===== src/rtl/pipeline_pkg.sv =====
// ============================================================================
// Module  : pipeline_pkg
// Brief   : Shared types and constants for the 5-stage MIPS pipeline.
// Rev     : 1.0  initial release
// ============================================================================
`default_nettype none

package pipeline_pkg;

    localparam int REG_ADDR_W = 5;

    localparam logic [1:0] ALUOP_ADD   = 2'b00;
    localparam logic [1:0] ALUOP_SUB   = 2'b01;
    localparam logic [1:0] ALUOP_FUNCT = 2'b10;
    localparam logic [1:0] ALUOP_IMM   = 2'b11;

    typedef struct packed {
        logic       reg_write;
        logic       mem_read;
        logic       mem_write;
        logic       mem_to_reg;
        logic       alu_src;
        logic [1:0] alu_op;
    } ctrl_t;

    localparam ctrl_t CTRL_BUBBLE = '0;

endpackage

`default_nettype wire


===== src/rtl/id_ex_stage_if.sv =====
// ============================================================================
// Module  : id_ex_stage_if
// Brief   : ID-side inputs and EX-side outputs of the ID/EX pipeline register.
// Rev     : 1.0  initial release
// ============================================================================
`default_nettype none

interface id_ex_stage_if #(
    parameter int XLEN  = 32,
    parameter int CNT_W = 32
) ();
    import pipeline_pkg::*;

    logic [REG_ADDR_W-1:0] IF_ID_RegRs;
    logic [REG_ADDR_W-1:0] IF_ID_RegRt;
    logic                  ID_UsesRs;
    logic                  ID_UsesRt;
    logic [REG_ADDR_W-1:0] ID_RegRd;
    logic                  ID_RegWrite;
    logic                  ID_MemRead;
    logic                  ID_MemWrite;
    logic                  ID_MemtoReg;
    logic                  ID_ALUSrc;
    logic [1:0]            ID_ALUOp;
    logic [XLEN-1:0]       ID_ReadData1;
    logic [XLEN-1:0]       ID_ReadData2;
    logic [XLEN-1:0]       ID_Imm;
    logic                  Flush_i;
    logic                  Hold_i;

    logic [REG_ADDR_W-1:0] ID_EX_RegRs;
    logic [REG_ADDR_W-1:0] ID_EX_RegRt;
    logic [REG_ADDR_W-1:0] ID_EX_RegRd;
    logic                  ID_EX_RegWrite;
    logic                  ID_EX_MemRead;
    logic                  ID_EX_MemWrite;
    logic                  ID_EX_MemtoReg;
    logic                  ID_EX_ALUSrc;
    logic [1:0]            ID_EX_ALUOp;
    logic [XLEN-1:0]       ID_EX_ReadData1;
    logic [XLEN-1:0]       ID_EX_ReadData2;
    logic [XLEN-1:0]       ID_EX_Imm;
    logic                  Stall_o;
    logic [CNT_W-1:0]      Stall_Count;
    logic [CNT_W-1:0]      Flush_Count;

    modport slave (
        input  IF_ID_RegRs, IF_ID_RegRt, ID_UsesRs, ID_UsesRt, ID_RegRd,
               ID_RegWrite, ID_MemRead, ID_MemWrite, ID_MemtoReg, ID_ALUSrc,
               ID_ALUOp, ID_ReadData1, ID_ReadData2, ID_Imm, Flush_i, Hold_i,
        output ID_EX_RegRs, ID_EX_RegRt, ID_EX_RegRd, ID_EX_RegWrite,
               ID_EX_MemRead, ID_EX_MemWrite, ID_EX_MemtoReg, ID_EX_ALUSrc,
               ID_EX_ALUOp, ID_EX_ReadData1, ID_EX_ReadData2, ID_EX_Imm,
               Stall_o, Stall_Count, Flush_Count
    );

    modport master (
        output IF_ID_RegRs, IF_ID_RegRt, ID_UsesRs, ID_UsesRt, ID_RegRd,
               ID_RegWrite, ID_MemRead, ID_MemWrite, ID_MemtoReg, ID_ALUSrc,
               ID_ALUOp, ID_ReadData1, ID_ReadData2, ID_Imm, Flush_i, Hold_i,
        input  ID_EX_RegRs, ID_EX_RegRt, ID_EX_RegRd, ID_EX_RegWrite,
               ID_EX_MemRead, ID_EX_MemWrite, ID_EX_MemtoReg, ID_EX_ALUSrc,
               ID_EX_ALUOp, ID_EX_ReadData1, ID_EX_ReadData2, ID_EX_Imm,
               Stall_o, Stall_Count, Flush_Count
    );

endinterface

`default_nettype wire


===== src/rtl/load_use_detect.sv =====
// ============================================================================
// Module  : load_use_detect
// Brief   : Combinational load-use hazard check between a load in EX and ID.
// Rev     : 1.0  initial release
// ============================================================================
`default_nettype none

module load_use_detect
    import pipeline_pkg::*;
(
    input  logic                  ex_mem_read,
    input  logic [REG_ADDR_W-1:0] ex_rd,
    input  logic [REG_ADDR_W-1:0] id_rs,
    input  logic [REG_ADDR_W-1:0] id_rt,
    input  logic                  id_uses_rs,
    input  logic                  id_uses_rt,
    output logic                  load_use
);

    logic w_rs_hit;
    logic w_rt_hit;

    assign w_rs_hit = id_uses_rs && (ex_rd == id_rs);
    assign w_rt_hit = id_uses_rt && (ex_rd == id_rt);

    // $0 is hardwired to zero, so a load targeting it never creates a dependency
    assign load_use = ex_mem_read && (ex_rd != '0) && (w_rs_hit || w_rt_hit);

endmodule

`default_nettype wire


===== src/rtl/id_ex_stage.sv =====
// ============================================================================
// Module  : id_ex_stage
// Brief   : ID/EX pipeline register with load-use bubble, flush, hold and
//           saturating bubble counters.
// Rev     : 1.0  initial release
// ============================================================================
`default_nettype none

module id_ex_stage
    import pipeline_pkg::*;
#(
    parameter int XLEN  = 32,
    parameter int CNT_W = 32
) (
    input  logic          clk_i,
    input  logic          rst_i,
    id_ex_stage_if.slave  bus
);

    localparam logic [CNT_W-1:0] CNT_ONE = CNT_W'(1);
    localparam logic [CNT_W-1:0] CNT_MAX = '1;

    ctrl_t                 r_ctrl;
    logic [REG_ADDR_W-1:0] r_rs;
    logic [REG_ADDR_W-1:0] r_rt;
    logic [REG_ADDR_W-1:0] r_rd;
    logic [XLEN-1:0]       r_rd1;
    logic [XLEN-1:0]       r_rd2;
    logic [XLEN-1:0]       r_imm;
    logic [CNT_W-1:0]      r_stall_cnt;
    logic [CNT_W-1:0]      r_flush_cnt;

    ctrl_t                 w_id_ctrl;
    logic                  w_load_use;

    assign w_id_ctrl = '{
        reg_write:  bus.ID_RegWrite,
        mem_read:   bus.ID_MemRead,
        mem_write:  bus.ID_MemWrite,
        mem_to_reg: bus.ID_MemtoReg,
        alu_src:    bus.ID_ALUSrc,
        alu_op:     bus.ID_ALUOp
    };

    load_use_detect u_load_use_detect (
        .ex_mem_read (r_ctrl.mem_read),
        .ex_rd       (r_rd),
        .id_rs       (bus.IF_ID_RegRs),
        .id_rt       (bus.IF_ID_RegRt),
        .id_uses_rs  (bus.ID_UsesRs),
        .id_uses_rt  (bus.ID_UsesRt),
        .load_use    (w_load_use)
    );

    // A flush or hold this cycle means the hazard is either moot or re-evaluated later
    assign bus.Stall_o = w_load_use && !bus.Flush_i && !bus.Hold_i;

    always_ff @(posedge clk_i or posedge rst_i) begin
        if (rst_i) begin
            r_ctrl      <= CTRL_BUBBLE;
            r_rs        <= '0;
            r_rt        <= '0;
            r_rd        <= '0;
            r_rd1       <= '0;
            r_rd2       <= '0;
            r_imm       <= '0;
            r_stall_cnt <= '0;
            r_flush_cnt <= '0;
        end else if (bus.Hold_i) begin
            r_ctrl      <= r_ctrl;
        end else if (bus.Flush_i || w_load_use) begin
            r_ctrl <= CTRL_BUBBLE;
            r_rs   <= '0;
            r_rt   <= '0;
            r_rd   <= '0;
            r_rd1  <= '0;
            r_rd2  <= '0;
            r_imm  <= '0;
            if (bus.Flush_i) begin
                if (r_flush_cnt != CNT_MAX)
                    r_flush_cnt <= r_flush_cnt + CNT_ONE;
            end else if (r_stall_cnt != CNT_MAX) begin
                r_stall_cnt <= r_stall_cnt + CNT_ONE;
            end
        end else begin
            r_ctrl <= w_id_ctrl;
            r_rs   <= bus.IF_ID_RegRs;
            r_rt   <= bus.IF_ID_RegRt;
            r_rd   <= bus.ID_RegRd;
            r_rd1  <= bus.ID_ReadData1;
            r_rd2  <= bus.ID_ReadData2;
            r_imm  <= bus.ID_Imm;
        end
    end

    assign bus.ID_EX_RegRs     = r_rs;
    assign bus.ID_EX_RegRt     = r_rt;
    assign bus.ID_EX_RegRd     = r_rd;
    assign bus.ID_EX_RegWrite  = r_ctrl.reg_write;
    assign bus.ID_EX_MemRead   = r_ctrl.mem_read;
    assign bus.ID_EX_MemWrite  = r_ctrl.mem_write;
    assign bus.ID_EX_MemtoReg  = r_ctrl.mem_to_reg;
    assign bus.ID_EX_ALUSrc    = r_ctrl.alu_src;
    assign bus.ID_EX_ALUOp     = r_ctrl.alu_op;
    assign bus.ID_EX_ReadData1 = r_rd1;
    assign bus.ID_EX_ReadData2 = r_rd2;
    assign bus.ID_EX_Imm       = r_imm;
    assign bus.Stall_Count     = r_stall_cnt;
    assign bus.Flush_Count     = r_flush_cnt;

endmodule

`default_nettype wire


===== src/flat_wrapper.sv =====
// flat-port wrapper written by rule: the top's interface ports become plain ports
module id_ex_stage_flat import pipeline_pkg::*;
#(
    parameter int XLEN  = 32,
    parameter int CNT_W = 32
)
  (clk_i, rst_i, bus_IF_ID_RegRs, bus_IF_ID_RegRt, bus_ID_UsesRs, bus_ID_UsesRt, bus_ID_RegRd, bus_ID_RegWrite, bus_ID_MemRead, bus_ID_MemWrite, bus_ID_MemtoReg, bus_ID_ALUSrc, bus_ID_ALUOp, bus_ID_ReadData1, bus_ID_ReadData2, bus_ID_Imm, bus_Flush_i, bus_Hold_i, bus_ID_EX_RegRs, bus_ID_EX_RegRt, bus_ID_EX_RegRd, bus_ID_EX_RegWrite, bus_ID_EX_MemRead, bus_ID_EX_MemWrite, bus_ID_EX_MemtoReg, bus_ID_EX_ALUSrc, bus_ID_EX_ALUOp, bus_ID_EX_ReadData1, bus_ID_EX_ReadData2, bus_ID_EX_Imm, bus_Stall_o, bus_Stall_Count, bus_Flush_Count);
  id_ex_stage_if #(.XLEN(XLEN), .CNT_W(CNT_W)) bus_i ();
  input  logic clk_i;
  input  logic rst_i;
  input wire logic [$bits(bus_i.IF_ID_RegRs)-1:0] bus_IF_ID_RegRs;
  input wire logic [$bits(bus_i.IF_ID_RegRt)-1:0] bus_IF_ID_RegRt;
  input wire logic [$bits(bus_i.ID_UsesRs)-1:0] bus_ID_UsesRs;
  input wire logic [$bits(bus_i.ID_UsesRt)-1:0] bus_ID_UsesRt;
  input wire logic [$bits(bus_i.ID_RegRd)-1:0] bus_ID_RegRd;
  input wire logic [$bits(bus_i.ID_RegWrite)-1:0] bus_ID_RegWrite;
  input wire logic [$bits(bus_i.ID_MemRead)-1:0] bus_ID_MemRead;
  input wire logic [$bits(bus_i.ID_MemWrite)-1:0] bus_ID_MemWrite;
  input wire logic [$bits(bus_i.ID_MemtoReg)-1:0] bus_ID_MemtoReg;
  input wire logic [$bits(bus_i.ID_ALUSrc)-1:0] bus_ID_ALUSrc;
  input wire logic [$bits(bus_i.ID_ALUOp)-1:0] bus_ID_ALUOp;
  input wire logic [$bits(bus_i.ID_ReadData1)-1:0] bus_ID_ReadData1;
  input wire logic [$bits(bus_i.ID_ReadData2)-1:0] bus_ID_ReadData2;
  input wire logic [$bits(bus_i.ID_Imm)-1:0] bus_ID_Imm;
  input wire logic [$bits(bus_i.Flush_i)-1:0] bus_Flush_i;
  input wire logic [$bits(bus_i.Hold_i)-1:0] bus_Hold_i;
  output wire logic [$bits(bus_i.ID_EX_RegRs)-1:0] bus_ID_EX_RegRs;
  output wire logic [$bits(bus_i.ID_EX_RegRt)-1:0] bus_ID_EX_RegRt;
  output wire logic [$bits(bus_i.ID_EX_RegRd)-1:0] bus_ID_EX_RegRd;
  output wire logic [$bits(bus_i.ID_EX_RegWrite)-1:0] bus_ID_EX_RegWrite;
  output wire logic [$bits(bus_i.ID_EX_MemRead)-1:0] bus_ID_EX_MemRead;
  output wire logic [$bits(bus_i.ID_EX_MemWrite)-1:0] bus_ID_EX_MemWrite;
  output wire logic [$bits(bus_i.ID_EX_MemtoReg)-1:0] bus_ID_EX_MemtoReg;
  output wire logic [$bits(bus_i.ID_EX_ALUSrc)-1:0] bus_ID_EX_ALUSrc;
  output wire logic [$bits(bus_i.ID_EX_ALUOp)-1:0] bus_ID_EX_ALUOp;
  output wire logic [$bits(bus_i.ID_EX_ReadData1)-1:0] bus_ID_EX_ReadData1;
  output wire logic [$bits(bus_i.ID_EX_ReadData2)-1:0] bus_ID_EX_ReadData2;
  output wire logic [$bits(bus_i.ID_EX_Imm)-1:0] bus_ID_EX_Imm;
  output wire logic [$bits(bus_i.Stall_o)-1:0] bus_Stall_o;
  output wire logic [$bits(bus_i.Stall_Count)-1:0] bus_Stall_Count;
  output wire logic [$bits(bus_i.Flush_Count)-1:0] bus_Flush_Count;
  assign bus_i.IF_ID_RegRs = bus_IF_ID_RegRs;
  assign bus_i.IF_ID_RegRt = bus_IF_ID_RegRt;
  assign bus_i.ID_UsesRs = bus_ID_UsesRs;
  assign bus_i.ID_UsesRt = bus_ID_UsesRt;
  assign bus_i.ID_RegRd = bus_ID_RegRd;
  assign bus_i.ID_RegWrite = bus_ID_RegWrite;
  assign bus_i.ID_MemRead = bus_ID_MemRead;
  assign bus_i.ID_MemWrite = bus_ID_MemWrite;
  assign bus_i.ID_MemtoReg = bus_ID_MemtoReg;
  assign bus_i.ID_ALUSrc = bus_ID_ALUSrc;
  assign bus_i.ID_ALUOp = bus_ID_ALUOp;
  assign bus_i.ID_ReadData1 = bus_ID_ReadData1;
  assign bus_i.ID_ReadData2 = bus_ID_ReadData2;
  assign bus_i.ID_Imm = bus_ID_Imm;
  assign bus_i.Flush_i = bus_Flush_i;
  assign bus_i.Hold_i = bus_Hold_i;
  assign bus_ID_EX_RegRs = bus_i.ID_EX_RegRs;
  assign bus_ID_EX_RegRt = bus_i.ID_EX_RegRt;
  assign bus_ID_EX_RegRd = bus_i.ID_EX_RegRd;
  assign bus_ID_EX_RegWrite = bus_i.ID_EX_RegWrite;
  assign bus_ID_EX_MemRead = bus_i.ID_EX_MemRead;
  assign bus_ID_EX_MemWrite = bus_i.ID_EX_MemWrite;
  assign bus_ID_EX_MemtoReg = bus_i.ID_EX_MemtoReg;
  assign bus_ID_EX_ALUSrc = bus_i.ID_EX_ALUSrc;
  assign bus_ID_EX_ALUOp = bus_i.ID_EX_ALUOp;
  assign bus_ID_EX_ReadData1 = bus_i.ID_EX_ReadData1;
  assign bus_ID_EX_ReadData2 = bus_i.ID_EX_ReadData2;
  assign bus_ID_EX_Imm = bus_i.ID_EX_Imm;
  assign bus_Stall_o = bus_i.Stall_o;
  assign bus_Stall_Count = bus_i.Stall_Count;
  assign bus_Flush_Count = bus_i.Flush_Count;
  id_ex_stage #(.XLEN(XLEN), .CNT_W(CNT_W)) u_core (.clk_i(clk_i), .rst_i(rst_i), .bus(bus_i));
endmodule

===== config.mk =====
export PLATFORM = asap7
export DESIGN_NAME = id_ex_stage_flat
export DESIGN_NICKNAME = d
export VERILOG_FILES = /design/src/rtl/pipeline_pkg.sv /design/src/rtl/id_ex_stage_if.sv /design/src/rtl/load_use_detect.sv /design/src/rtl/id_ex_stage.sv /design/src/flat_wrapper.sv
export SDC_FILE = /design/constraint.sdc
export NUM_CORES = 1
export LEC_CHECK = 0
export BUFFER_PORTS_ARGS = -buffer_cell BUFx2_ASAP7_75t_R
export CAP_MARGIN = 0
export CORE_MARGIN = 1.2
export CORE_UTILIZATION = 50
export CORNER = TC
export DETAILED_ROUTE_END_ITERATION = 7
export MAX_ROUTING_LAYER = M5
export PLACE_DENSITY = 0.79
export SLEW_MARGIN = 20
export SYNTH_ARGS = -nofsm -noshare
export SYNTH_HDL_FRONTEND = slang
export SYNTH_SLANG_ARGS = --single-unit

===== constraint.sdc =====
# times in ps, capacitances in fF
create_clock -name clk_i -period 1090 [get_ports clk_i]
set_clock_uncertainty 15 [all_clocks]
set_input_delay 109 -clock clk_i [delete_from_list [all_inputs] [get_ports clk_i]]
set_output_delay 109 -clock clk_i [all_outputs]
set_load 10 [all_outputs]

======== Yosys cells after proc, flatten, opt, wreduce, memory -nomap -nowiden ========
Index checks and enable logic that the tools add are counted.
W data, S select, Z words.
storage, ports and cells
  bits in registers ....................... 182
  input port bits ......................... 124
  output and inout bits ................... 183
  word-level logic and storage cells ...... 42
cells by class
  add/sub/neg operators ................... 2
  eq/ne operators ......................... 4
  mux-type cells .......................... 7
  bitwise operators ....................... 2
  reduce and logical (&&, ||, !) cells .... 13
operator list
  kind                     count
  $mux W32                 3
  $add A32 B1 Y32 const B  2
  $ne A32 B32 Y1 const B   2
  $mux W5                  3
  $eq A5 B5 Y1             2
  $reduce_and A4 Y1        2
  $mux W7                  1
  $logic_and A1 B1 Y1      6
  $reduce_bool A5 Y1       1
  $logic_not A1 Y1         2
  $logic_or A1 B1 Y1       2
  $not A1 Y1               2

======== Longest topological paths before layout ========
Gate-level depths: netlist of the first run.
  depth after elaboration ................. 6
  depth in mapped cells ................... 8
  gate-level depth less buffers ........... 6

======== By module ========
From an unflattened synthesis of the first run, not the netlist that was laid out.
unflattened totals
  cells, all modules ...................... 743
  area, all modules ....................... 121.626 µm²
by module, submodules not included
  module           times used  cells an instance  area an instance (µm²)  sequential area each (µm²)
  id_ex_stage      1           727                119.396                 68.993
  load_use_detect  1           16                 2.231                   0.000

======== Worst setup path after synthesis of the first run ========
Ideal clock, no wire load.
  kind .................................... register to register
  from .................................... register u_core.r_stall_cnt[1] (netlist: u_core.bus.Stall_Count[1])
  to ...................................... register u_core.r_stall_cnt[27] (netlist: u_core.bus.Stall_Count[27])
  setup time .............................. 26.2 ps
  arrival ................................. 342.8 ps
  required time ........................... 1048.8 ps
  setup slack ............................. 706.0 ps
  cell stages (with the launch flop) ...... 8
  path buffers ............................ 1
  period minus slack after synthesis ...... 384.0 ps
  cell sequence ........................... DFFASRHQNx1 OR5x1 OR5x1 OR4x1 NAND3x2 BUFx6f OR5x1 XNOR2x1
on the way
  longest elaborated chain between the ends .. 2
  elaborated cells between the ends (all ways) .. 3
  classes of those cells .................. add/sub (1); eq/ne (1); reduce/logical (1)
RTL lines
  what                                                     RTL line           text
  from (decl)                                              id_ex_stage.sv:30  logic [CNT_W-1:0] r_stall_cnt;
  from (signal assigned)                                   id_ex_stage.sv:83  r_stall_cnt <= r_stall_cnt + CNT_ONE;
  branches (longest 2 deep; another with $add A32 B1 Y32)  --
Parallel ways; which one is timed is not known.
A chain may end at the register's enable or synchronous reset.

======== Final worst setup path of the first run ========
  from .................................... register u_core.r_rd[3] (netlist: u_core.bus.ID_EX_RegRd[3])
  to ...................................... output port bus_Stall_o
on the way
  longest elaborated chain between the ends .. 6
  elaborated cells between the ends (all ways) .. 10
  classes of those cells .................. eq/ne (2); reduce/logical (8)
RTL lines
  what                                           RTL line                                      text
  from (decl)                                    id_ex_stage.sv:26                             logic [REG_ADDR_W-1:0] r_rd;
  from (signal assigned)                         id_ex_stage.sv:89                             r_rd <= bus.ID_RegRd;
  $eq A5 B5 Y1, on equally long branches         load_use_detect.sv:23, load_use_detect.sv:24
  $logic_and A1 B1 Y1, on equally long branches  load_use_detect.sv:23, load_use_detect.sv:24
  $logic_or A1 B1 Y1                             load_use_detect.sv:27                         assign load_use = ex_mem_read && (ex_rd != '0) && (w_rs_hit || w_rt_hit);
  $logic_and A1 B1 Y1 (*)                        load_use_detect.sv:27
  $logic_and A1 B1 Y1 (*) (2 in a row)           id_ex_stage.sv:56                             assign bus.Stall_o = w_load_use && !bus.Flush_i && !bus.Hold_i;
  to (decl)                                      flat_wrapper.sv:39                            output wire logic [$bits(bus_i.Stall_o)-1:0] bus_Stall_o;
Mark *: on every way between the ends. The rest lies on a longest branch, timed or not.

==> impl_metrics.env, run 1 <==
export IMPL_cts_root_buffer="BUFx4"
export IMPL_fillCellCount=1154
export IMPL_initial_core_util_pct=51.2
export IMPL_cts_num_sinks=182
export IMPL_antenna_cells=0
export IMPL_final_setup_tns_ps=0
export IMPL_cts_clk_slew_worst_paths_ps=20
export IMPL_grt_pass1_vias=8044
export IMPL_io_buffers=306
export IMPL_path_class="flop to output pin"
export IMPL_via_per_inst=6.55
export IMPL_synth_area_leaders="DFFASRHQNx1, AO22x1, INVx1"
export IMPL_rsz0062_at_grt="false"
export IMPL_syn_cell_area_um2=119
export IMPL_yosys_area_top_type="DFFASRHQNx1"
export IMPL_num_io_pins=307
export IMPL_reg2reg_to="u_core.bus.Stall_Count[27]"
export IMPL_fin_ws_ps=609
export IMPL_crit_slowest_cell="DFFASRHQNx1"
export IMPL_tightest_slew_ps=287
export IMPL_postRouteAntennaNets=0
export IMPL_rows=56
export IMPL_seq_area_frac_synth_pct=58.1
export IMPL_final_area_um2=158
export IMPL_cp_required_ps=966
export IMPL_clock_fmax_ghz=2.08
export IMPL_reg2reg_depth=6
export IMPL_die_area_um2=317
export IMPL_pre_cts_ws_ps=589
export IMPL_core_area_um2=232
export IMPL_place_area_um2=150
export IMPL_synth_seq_cells=182
export IMPL_cp_arrival_ps=357
export IMPL_placedCellCount=1282
export IMPL_period_minus_slack_ps=481
export IMPL_worstSkewPairLatency_ps=87
export IMPL_endpoint_kind="output pin"
export IMPL_nNetsFinal=1318
export IMPL_wl_m2_um=909
export IMPL_yosysTopAreaCellShare_pct=58.1
export IMPL_ys_types=28
export IMPL_htreeDepth=4
export IMPL_cp_max_fo=4
export IMPL_area_growth_pct=32.9
export IMPL_drt_iter0_markers=213
export IMPL_relSlewSlack_pct=10.4
export IMPL_wl_m3_um=1180
export IMPL_cts_path_max_buffers=2
export IMPL_power_density_nw_per_um2=2950
export IMPL_cts_tree="done"
export IMPL_synth_adder_area_share_pct=0
export IMPL_max_cap_violations=0
export IMPL_avgRoutedWirePerCell_um=2.06
export IMPL_grt_pass1_wl_um=4230
export IMPL_ir_drop_mv=1.89
export IMPL_drc=0
export IMPL_utilization_pct=68.1
export IMPL_status="complete, no violations"
export IMPL_hold_violations=0
export IMPL_routed_via_count=8640
export IMPL_cts_hold_buf=0
export IMPL_wirelength_um=2720
export IMPL_slowest_delay_ps=78
export IMPL_synth_compound_area_share_pct=14.5
export IMPL_start_kind="flop"
export IMPL_die_y_um=17.8
export IMPL_synth_ff_type="DFFASRHQNx1"
export IMPL_synth_common_cells="INVx1, DFFASRHQNx1, AO22x1"
export IMPL_die_w_um=17.8
export IMPL_synth_comb_area_leader="compound AO/OA/AOI/OAI gates"
export IMPL_synth_most_common_cell="INVx1"
export IMPL_grt_start_max_net_pins=121
export IMPL_first_pass_iters=4
export IMPL_async_reset_ff_share_pct=100
export IMPL_crit_chain="XOR2x2 > AND4x1 > AO32x1 > AND2x2 > BUFx2"
export IMPL_ys_warnings_count=1
export IMPL_ff2ff_setup_slack_ps=638
export IMPL_fin_cells=1319
export IMPL_dp_hpwl_um=2070
export IMPL_wl_m4_um=428
export IMPL_grt_use_total_pct=13.4
export IMPL_globalRouteOverflowTotal=0
export IMPL_numCtsBuffers=17
export IMPL_cts_resized=0
export IMPL_cts_setup_buffers=0
export IMPL_yosys_area_share_xor_xnor_pct=8.65
export IMPL_gp_congestion=0.629
export IMPL_fin_crit_sh_pct=44.1
export IMPL_synth_cells=712
export IMPL_drive_above_1_share_pct=34.3
export IMPL_synth_avg_cell_area_um2=0.167
export IMPL_leakagePower_nw=105
export IMPL_synth_simple_area_share_pct=9.72
export IMPL_slew_viol_final=0
export IMPL_setup_viol=0
export IMPL_min_path_type="primary input to asynchronous set/reset pin"
export IMPL_r2r_start="u_core.bus.Stall_Count[1]"
==> cell type report <==
type	instances	area, µm²	share of cell area (%)
multi-input combinational	310	39.0	24.7
inverter	187	8.22	5.21
sequential	182	69.0	43.7
tap	112	3.27	2.07
clock buffer	19	3.78	2.39
timing repair buffer	314	24.3	15.4
clock inverter	13	2.30	1.46
tie	182	7.96	5.04
==> how the worst max path moves through the flow <==
| stage | from | end | cells after the start |
|---|---|---|---|
| 6_report | u_core.bus.ID_EX_RegRd[3] | bus_Stall_o | 5 |
| 5_1_grt | u_core.bus.ID_EX_RegRd[3] | bus_Stall_o | 5 |
| 4_1_cts | bus_Hold_i | bus_Stall_o | 6 |
| 3_5_place_dp | bus_Hold_i | bus_Stall_o | 6 |
| 3_3_place_gp | bus_Hold_i | bus_Stall_o | 6 |
| 2_1_floorplan | rst_i | u_core.bus.Flush_Count[0] | 1 |
==> metrics by stage <==
| step | power [W] | hold WS, ps |
|---|---|---|
| after floorplan | 0.000273 | 40.9 |
| after global placement | 0.000303 | 43.1 |
| after detailed placement | 0.000304 | 43.1 |
| after CTS | 0.000466 | 23.3 |
| after global routing | 0.000479 | 14.9 |
| final | 0.000466 | 17.8 |
==> state kept, by name, summed over array words and instances, names as in the netlist, 2 cells and up <==
register and count:
u_core.bus.Flush_Count 32, u_core.bus.ID_EX_ALUOp 2, u_core.bus.ID_EX_Imm 32, u_core.bus.ID_EX_ReadData1 32, u_core.bus.ID_EX_ReadData2 32, u_core.bus.ID_EX_RegRd 5, u_core.bus.ID_EX_RegRs 5, u_core.bus.ID_EX_RegRt 5
u_core.bus.Stall_Count 32
==> worst max-delay path: cells and delay by family, from the launching register on <==
| kind | cells | cell delay, ps |
|---|---|---|
| buf+inv | 1 | 40 |
| flops | 1 | 78 |
| xor+xnor | 1 | 42 |
| compound gates | 1 | 45 |
| simple gates | 2 | 63 |
==> metal layers <==
metal	track usage [%]	vias to the layer above	part of all wire (%)
M4	6.33	186	16
M6	-	0	0
M1	-	3074	-
M3	17.7	772	43
M5	4.87	0	7.6
M7	-	-	0
M2	22.7	4608	33
==> cell usage in the layout (no fill, tap or decap), drive strengths merged, types with 2 or more instances in the layout <==
master / instances
OAI21: 7
TIEHI: 182
AND2: 7
AO22: 118
AND3: 2
NOR2: 11
OA21: 5
INV: 196
AND5: 3
NOR3: 3
XOR2: 9
NAND2: 3
CKINVDC: 4
AND4: 4
BUF: 333
DFFASRHQN: 182
OR5: 12
OR3: 30
OR2: 12
OR4: 27
XNOR2: 53
==> where the power goes <==
group	switching, W	total, W	internal [W]	leakage (nW)
clock	0.0000837	0.000164	0.0000805	7.66
sequential	0.0000105	0.000170	0.000159	29.7
combinational	0.0000925	0.000132	0.0000389	67.3
total	0.000187	0.000466	0.000279	105
==> cells by family (layout without fill, tap and decap cells) <==
logic type / count (synthesis) / in the layout
flip-flops: 182 / 182
XOR/XNOR: 62 / 62
AO/OA/AOI/OAI: 133 / 133
other: 1 / 182
AND/OR/NAND/NOR: 115 / 115
buffers and inverters: 219 / 533
Power figures use the tool's default switching activity.
==> run 2: changes to the inputs <==
==> constraint.sdc (replaced) <==
# times in ps, capacitances in fF
create_clock -name clk_i -period 449 [get_ports clk_i]
set_clock_uncertainty 15 [all_clocks]
set_input_delay 44.9 -clock clk_i [delete_from_list [all_inputs] [get_ports clk_i]]
set_output_delay 44.9 -clock clk_i [all_outputs]
set_load 10 [all_outputs]
==> run 2 against run 1 <==
  * Global-route usage rose by 3.6 points
  * Register-to-register slack worse by 610 ps
  * Critical path depth unchanged
  * Combinational power grew to 3.0 times the previous value
  * Clock power increased by 150%
  * Core utilization grew 11 points
  * Die area did not move
  * First-iteration DRC count grew 25%
  * Via count up 31%
  * Sequential power increased by 140%
  * Hold slack got worse by 18 ps
  * Sequential share of layout area decreased by 6.2 points
  * Largest cell class unchanged
==> impl_metrics.env, run 2 (same netlist as run 1, synthesis figures left out) <==
export IMPL_wirelength_um=3940
export IMPL_cts_root_buffer="BUFx4"
export IMPL_nNetsFinal=1685
export IMPL_via_per_inst=6.72
export IMPL_setup_viol=0
export IMPL_leakagePower_nw=131
export IMPL_cts_setup_buffers=0
export IMPL_rows=56
export IMPL_avgRoutedWirePerCell_um=2.34
export IMPL_num_io_pins=307
export IMPL_first_pass_iters=4
export IMPL_ir_drop_mv=4.64
export IMPL_wl_m4_um=611
export IMPL_utilization_pct=79.4
export IMPL_clock_fmax_ghz=2.38
export IMPL_htreeDepth=4
export IMPL_die_y_um=17.8
export IMPL_numCtsBuffers=17
export IMPL_crit_slowest_cell="DFFASRHQNx1"
export IMPL_antenna_cells=0
export IMPL_drt_iter0_markers=267
export IMPL_path_buf_inv=1
export IMPL_cts_path_max_buffers=2
export IMPL_core_area_um2=232
export IMPL_period_minus_slack_ps=421
export IMPL_dp_hpwl_um=2130
export IMPL_grt_start_max_net_pins=119
export IMPL_die_w_um=17.8
export IMPL_cts_clk_slew_worst_paths_ps=20
export IMPL_hold_violations=0
export IMPL_tightest_slew_ps=262
export IMPL_grt_use_total_pct=17.1
export IMPL_wl_m2_um=1130
export IMPL_area_growth_pct=55.0
export IMPL_postRouteAntennaNets=0
export IMPL_relSlewSlack_pct=18.0
export IMPL_status="complete, no violations"
export IMPL_endpoint_kind="output pin"
export IMPL_multiInputGateArea_um2=39.0
export IMPL_final_setup_tns_ps=0
export IMPL_slew_viol_final=0
export IMPL_cts_num_sinks=182
export IMPL_worstSkewPairLatency_ps=87
export IMPL_path_class="flop to output pin"
export IMPL_regArea_um2=69.0
export IMPL_cp_arrival_ps=361
export IMPL_critPathTopFamily="flip-flops"
export IMPL_cts_resized=0
export IMPL_wl_m3_um=2000
export IMPL_fin_crit_sh_pct=93.7
export IMPL_io_buffers=306
export IMPL_grt_pass1_wl_um=5310
export IMPL_power_density_nw_per_um2=6590
export IMPL_cp_max_fo=4
export IMPL_grt_pass1_vias=9817
export IMPL_die_area_um2=317
export IMPL_layout_common_cells="BUFx2, INVx1, DFFASRHQNx1, TIEHIx1, AO22x1"
export IMPL_min_path_type="primary input to asynchronous set/reset pin"
export IMPL_max_cap_violations=0
export IMPL_globalRouteOverflowTotal=0
export IMPL_cts_hold_buf=267
export IMPL_final_common_cell="BUFx2"
export IMPL_gp_congestion=0.608
export IMPL_rsz0062_at_grt="false"
export IMPL_start_kind="flop"
export IMPL_cts_tree="done"
export IMPL_drc=0
export IMPL_hold_slack_ps=0.0322
export IMPL_slowest_delay_ps=78
export IMPL_fillCellCount=840
export IMPL_cp_required_ps=389
export IMPL_routed_via_count=11330
export IMPL_drive_above_1_share_pct=49.6
export IMPL_crit_chain="XOR2x2 > AND4x1 > AO32x1 > AND2x2 > BUFx2"
export IMPL_initial_core_util_pct=51.2
-- run 2: cell count changes in the layout (fill, tap and decap cells not counted), moves of 2 or more --
cell	delta
BUFx2	+359
BUFx6f	+8
CKINVDCx5p33	+3
INVx6	-2
BUFx16f	-4
BUFx3	+5
-- run 2: power breakdown --
group | switching [W] | internal (W)
registers | 0.0000280 | 0.000387
logic | 0.000254 | 0.000139
clock network | 0.000212 | 0.000195
total | 0.000493 | 0.000721
-- run 2: tightest hold or removal path, stage by stage --
cell and delay (ps):
BUFx2 15, BUFx2 17, BUFx2 17, BUFx2 21
INVx5 25
-- run 2: cell type report --
type,instances,share of cell area (%)
clock buffers,19,2.05
repair buffers,681,27.4
clock inverters,13,1.36
tie cells,182,4.32
well taps,112,1.77
inverters,187,4.47
flip-flops and latches,182,37.5
multi-input cells,310,21.2
-- run 2: path summary, 6_finish.rpt --
| check | end | depth (start not counted) | start | slack [ps] |
|---|---|---|---|---|
| hold / removal | u_core.bus.Stall_Count[13] | 5 | rst_i | 0.03 |
| max in group asynchronous | u_core.bus.ID_EX_ReadData1[16] | 6 | rst_i | 231 |
| setup / recovery | bus_Stall_o | 5 | u_core.bus.ID_EX_RegRd[0] | 28 |
| setup reg to reg | u_core.bus.ID_EX_ReadData1[12] | 7 | u_core.bus.ID_EX_RegRd[0] | 29 |
| min in group clk_i | u_core.bus.Flush_Count[24] | 4 | bus_Hold_i | 5 |
| hold reg to reg | u_core.bus.Flush_Count[31] | 1 | u_core.bus.Flush_Count[31] | 43 |
-- run 2: through the flow --
step,total power (W),setup WS [ps],instance area (µm²),std cells
3_3_place_gp,0.000737,57.7,152,1295
4_1_cts,0.00118,33.4,177,1594
6_report,0.00121,28.2,184,1686
2_1_floorplan,0.000661,65.0,127,893
3_5_place_dp,0.000740,54.8,152,1295
5_1_grt,0.00124,18.3,184,1686
-- run 2: metal layers --
| metal | vias to the layer above | part of all wire (%) | track usage [%] |
|---|---|---|---|
| M1 | 3802 | - | - |
| M2 | 5942 | 29 | 26.8 |
| M3 | 1343 | 51 | 26.4 |
| M4 | 243 | 16 | 6.21 |
| M5 | 0 | 5.1 | 5.12 |
| M6 | 0 | 0 | - |
| M7 | - | 0 | - |
==> run 3: changes to the inputs <==
--- a/config.mk
+++ b/config.mk
@@ -16,4 +16,6 @@
 export SLEW_MARGIN = 20
 export SYNTH_ARGS = -nofsm -noshare
 export SYNTH_HDL_FRONTEND = slang
+export SYNTH_HIERARCHICAL = 1
+export SYNTH_MINIMUM_KEEP_SIZE = 0
 export SYNTH_SLANG_ARGS = --single-unit
==> constraint.sdc (replaced) <==
# times in ps, capacitances in fF
create_clock -name clk_i -period 405 [get_ports clk_i]
set_clock_uncertainty 15 [all_clocks]
set_input_delay 40.5 -clock clk_i [delete_from_list [all_inputs] [get_ports clk_i]]
set_output_delay 40.5 -clock clk_i [all_outputs]
set_load 10 [all_outputs]
==> run 3 against run 2 <==
  * Hold slack better by 3.6 ps
  * Sequential power up 9.6%
  * Area after synthesis up 2.4%
  * The flow now finishes with violations (setup timing)
  * Highest routed layer unchanged
  * Register-to-register slack worse by 39 ps
  * Setup slack worse by 48 ps
  * Via count about the same
  * Non-clock buffer count up 7
  * Cell count up 2.3%
  * Power up 9.4%
  * Global-route usage down 0.49 points
  * Clock power up 7.1%
==> impl_metrics.env, run 3 <==
export IMPL_status="complete, but fails checks"
export IMPL_violations="setup timing"
export IMPL_layout_common_cells="BUFx2, DFFASRHQNx1, TIEHIx1"
export IMPL_start_kind="flop"
export IMPL_rows=57
export IMPL_drc=0
export IMPL_core_area_um2=239
export IMPL_utilization_pct=78.7
export IMPL_synth_avg_cell_area_um2=0.164
export IMPL_num_io_pins=307
export IMPL_antenna_cells=0
export IMPL_endpoint_kind="output pin"
export IMPL_syn_cell_area_um2=122
export IMPL_cts_clk_slew_worst_paths_ps=19
export IMPL_globalRouteOverflowTotal=0
export IMPL_setup_viol=5
export IMPL_cts_root_buffer="BUFx4"
export IMPL_yosysTopAreaCellShare_pct=56.7
export IMPL_slew_viol_final=0
export IMPL_slowest_delay_ps=66
export IMPL_cts_num_sinks=182
export IMPL_numCtsBuffers=17
export IMPL_clock_fmax_ghz=2.36
export IMPL_grt_pass1_wl_um=5270
export IMPL_min_path_type="primary input to flop"
export IMPL_path_buf_inv=5
export IMPL_dp_hpwl_um=2200
export IMPL_die_area_um2=324
export IMPL_drive_above_1_share_pct=50.2
export IMPL_cp_max_fo=4
export IMPL_period_minus_slack_ps=425
export IMPL_place_area_um2=155
export IMPL_rsz0062_at_grt="true"
export IMPL_crit_slowest_cell="DFFASRHQNx1"
export IMPL_gp_congestion=0.615
export IMPL_synth_area_leaders="DFFASRHQNx1, AO22x1, XNOR2x2"
export IMPL_nNetsFinal=1722
export IMPL_synth_most_common_cell="INVx1"
export IMPL_max_cap_violations=0
export IMPL_worstSkewPairLatency_ps=88
export IMPL_wirelength_um=3950
export IMPL_synth_cells=743
export IMPL_cp_required_ps=350
export IMPL_avgRoutedWirePerCell_um=2.29
export IMPL_synth_common_cells="INVx1, DFFASRHQNx1, AO22x1"
export IMPL_die_y_um=18.0
export IMPL_cts_path_max_buffers=2
export IMPL_multiInputGateArea_um2=41.9
export IMPL_final_common_cell="BUFx2"
export IMPL_hold_slack_ps=3.62
export IMPL_htreeDepth=4
export IMPL_relSlewSlack_pct=11.2
export IMPL_grt_start_max_net_pins=117
export IMPL_drt_iter0_markers=229
export IMPL_fillCellCount=900
export IMPL_io_buffers=306
export IMPL_cp_arrival_ps=369
export IMPL_tightest_slew_ps=284
export IMPL_postRouteAntennaNets=0
export IMPL_path_class="flop to output pin"
export IMPL_initial_core_util_pct=50.8
export IMPL_cts_tree="done"
export IMPL_pre_cts_ws_ps=2.38
export IMPL_first_pass_iters=4
export IMPL_grt_use_total_pct=16.6
export IMPL_leakagePower_nw=136
export IMPL_area_growth_pct=55.0
export IMPL_ys_warnings_count=34
export IMPL_critPathTopFamily="simple AND/OR/NAND/NOR gates"
export IMPL_ir_drop_mv=3.42
export IMPL_grt_pass1_vias=10152
export IMPL_power_density_nw_per_um2=7050
export IMPL_die_w_um=18.0
export IMPL_final_area_um2=188
export IMPL_seq_area_frac_synth_pct=56.7
export IMPL_synth_seq_cells=182
export IMPL_fin_crit_sh_pct=105
export IMPL_crit_chain="INVx3 > XNOR2x2 > AND4x1 > AND3x1 > OA211x2 > INVx2 > OR2x2 > BUFx6f > INVx3 > BUFx6f"
export IMPL_yosys_area_top_type="DFFASRHQNx1"
export IMPL_fin_ws_ps=-19.6
export IMPL_ys_types=24
export IMPL_async_reset_ff_share_pct=100
export IMPL_routed_via_count=11337
export IMPL_via_per_inst=6.58
export IMPL_synth_ff_type="DFFASRHQNx1"
export IMPL_hold_violations=0
export IMPL_regArea_um2=69.0
[run 3: final timing paths]
kind	start	end	slack [ps]	depth (start not counted)
max	u_core/bus.ID_EX_RegRd[3]	bus_Stall_o	-20	10
min	bus_Flush_i	u_core/bus.Flush_Count[0]	4	5
max reg2reg	u_core/bus.ID_EX_RegRd[3]	u_core/bus.Stall_Count[26]	-10	12
min reg2reg	u_core/bus.Stall_Count[31]	u_core/bus.Stall_Count[31]	41	1
max in group asynchronous	rst_i	u_core/bus.Flush_Count[1]	250	6
min in group asynchronous	rst_i	u_core/bus.ID_EX_ReadData2[12]	21	6
[run 3: repair_timing]
action                                  in CTS  in global routing
hold buffers                               273                 86
endpoints found under the hold margin      160                 32
setup buffers                                3                  3
pin swaps                                    5                  6
gates resized for setup                      8                  0
endpoints found under the setup margin       5                  7
[run 3: where the power goes]
part,switching (W),internal [W]
registers,0.0000264,0.000428
logic,0.000283,0.000156
clock network,0.000236,0.000199
[run 3: cells by family after synthesis]
| family | synth area share [%] |
|---|---|
| xor+xnor | 8.81 |
| other cells | 0.0360 |
| compound gates | 13.9 |
| buf+inv | 8.80 |
| flops | 56.7 |
| simple gates | 11.7 |
[run 3: worst min-delay path, delay by kind of cell]
family / cells / cell delay [ps]
buffers and inverters: 2 / 27
AO/OA/AOI/OAI: 1 / 9
AND/OR/NAND/NOR: 2 / 43
[run 3: layout make-up]
class | count | share of cell area, %
clock inverter | 14 | 1.62
clock buffer | 17 | 1.79
tap | 114 | 1.76
multi-input combinational | 338 | 22.2
inverter | 189 | 4.51
tie | 182 | 4.22
sequential | 182 | 36.6
timing repair buffer | 688 | 27.3
[run 3: routing by layer]
layer / up-vias / wire [µm] / global-route usage [%]
M7: - / 0 / -
M6: 0 / 0 / -
M5: 0 / 233 / 5.03
M4: 216 / 506 / 4.63
M3: 1140 / 2040 / 26.1
M2: 6002 / 1170 / 26.7
M1: 3979 / - / -
[run 3: per-stage QoR]
step,power [W],setup TNS (ps),std cells
finish,0.00133,-35.2,1724
global route,0.00136,-96.6,1724
CTS,0.00129,-25.0,1633
detailed placement,0.000819,0,1326
global placement,0.000816,0,1326
floorplan,0.000733,-6.49,924
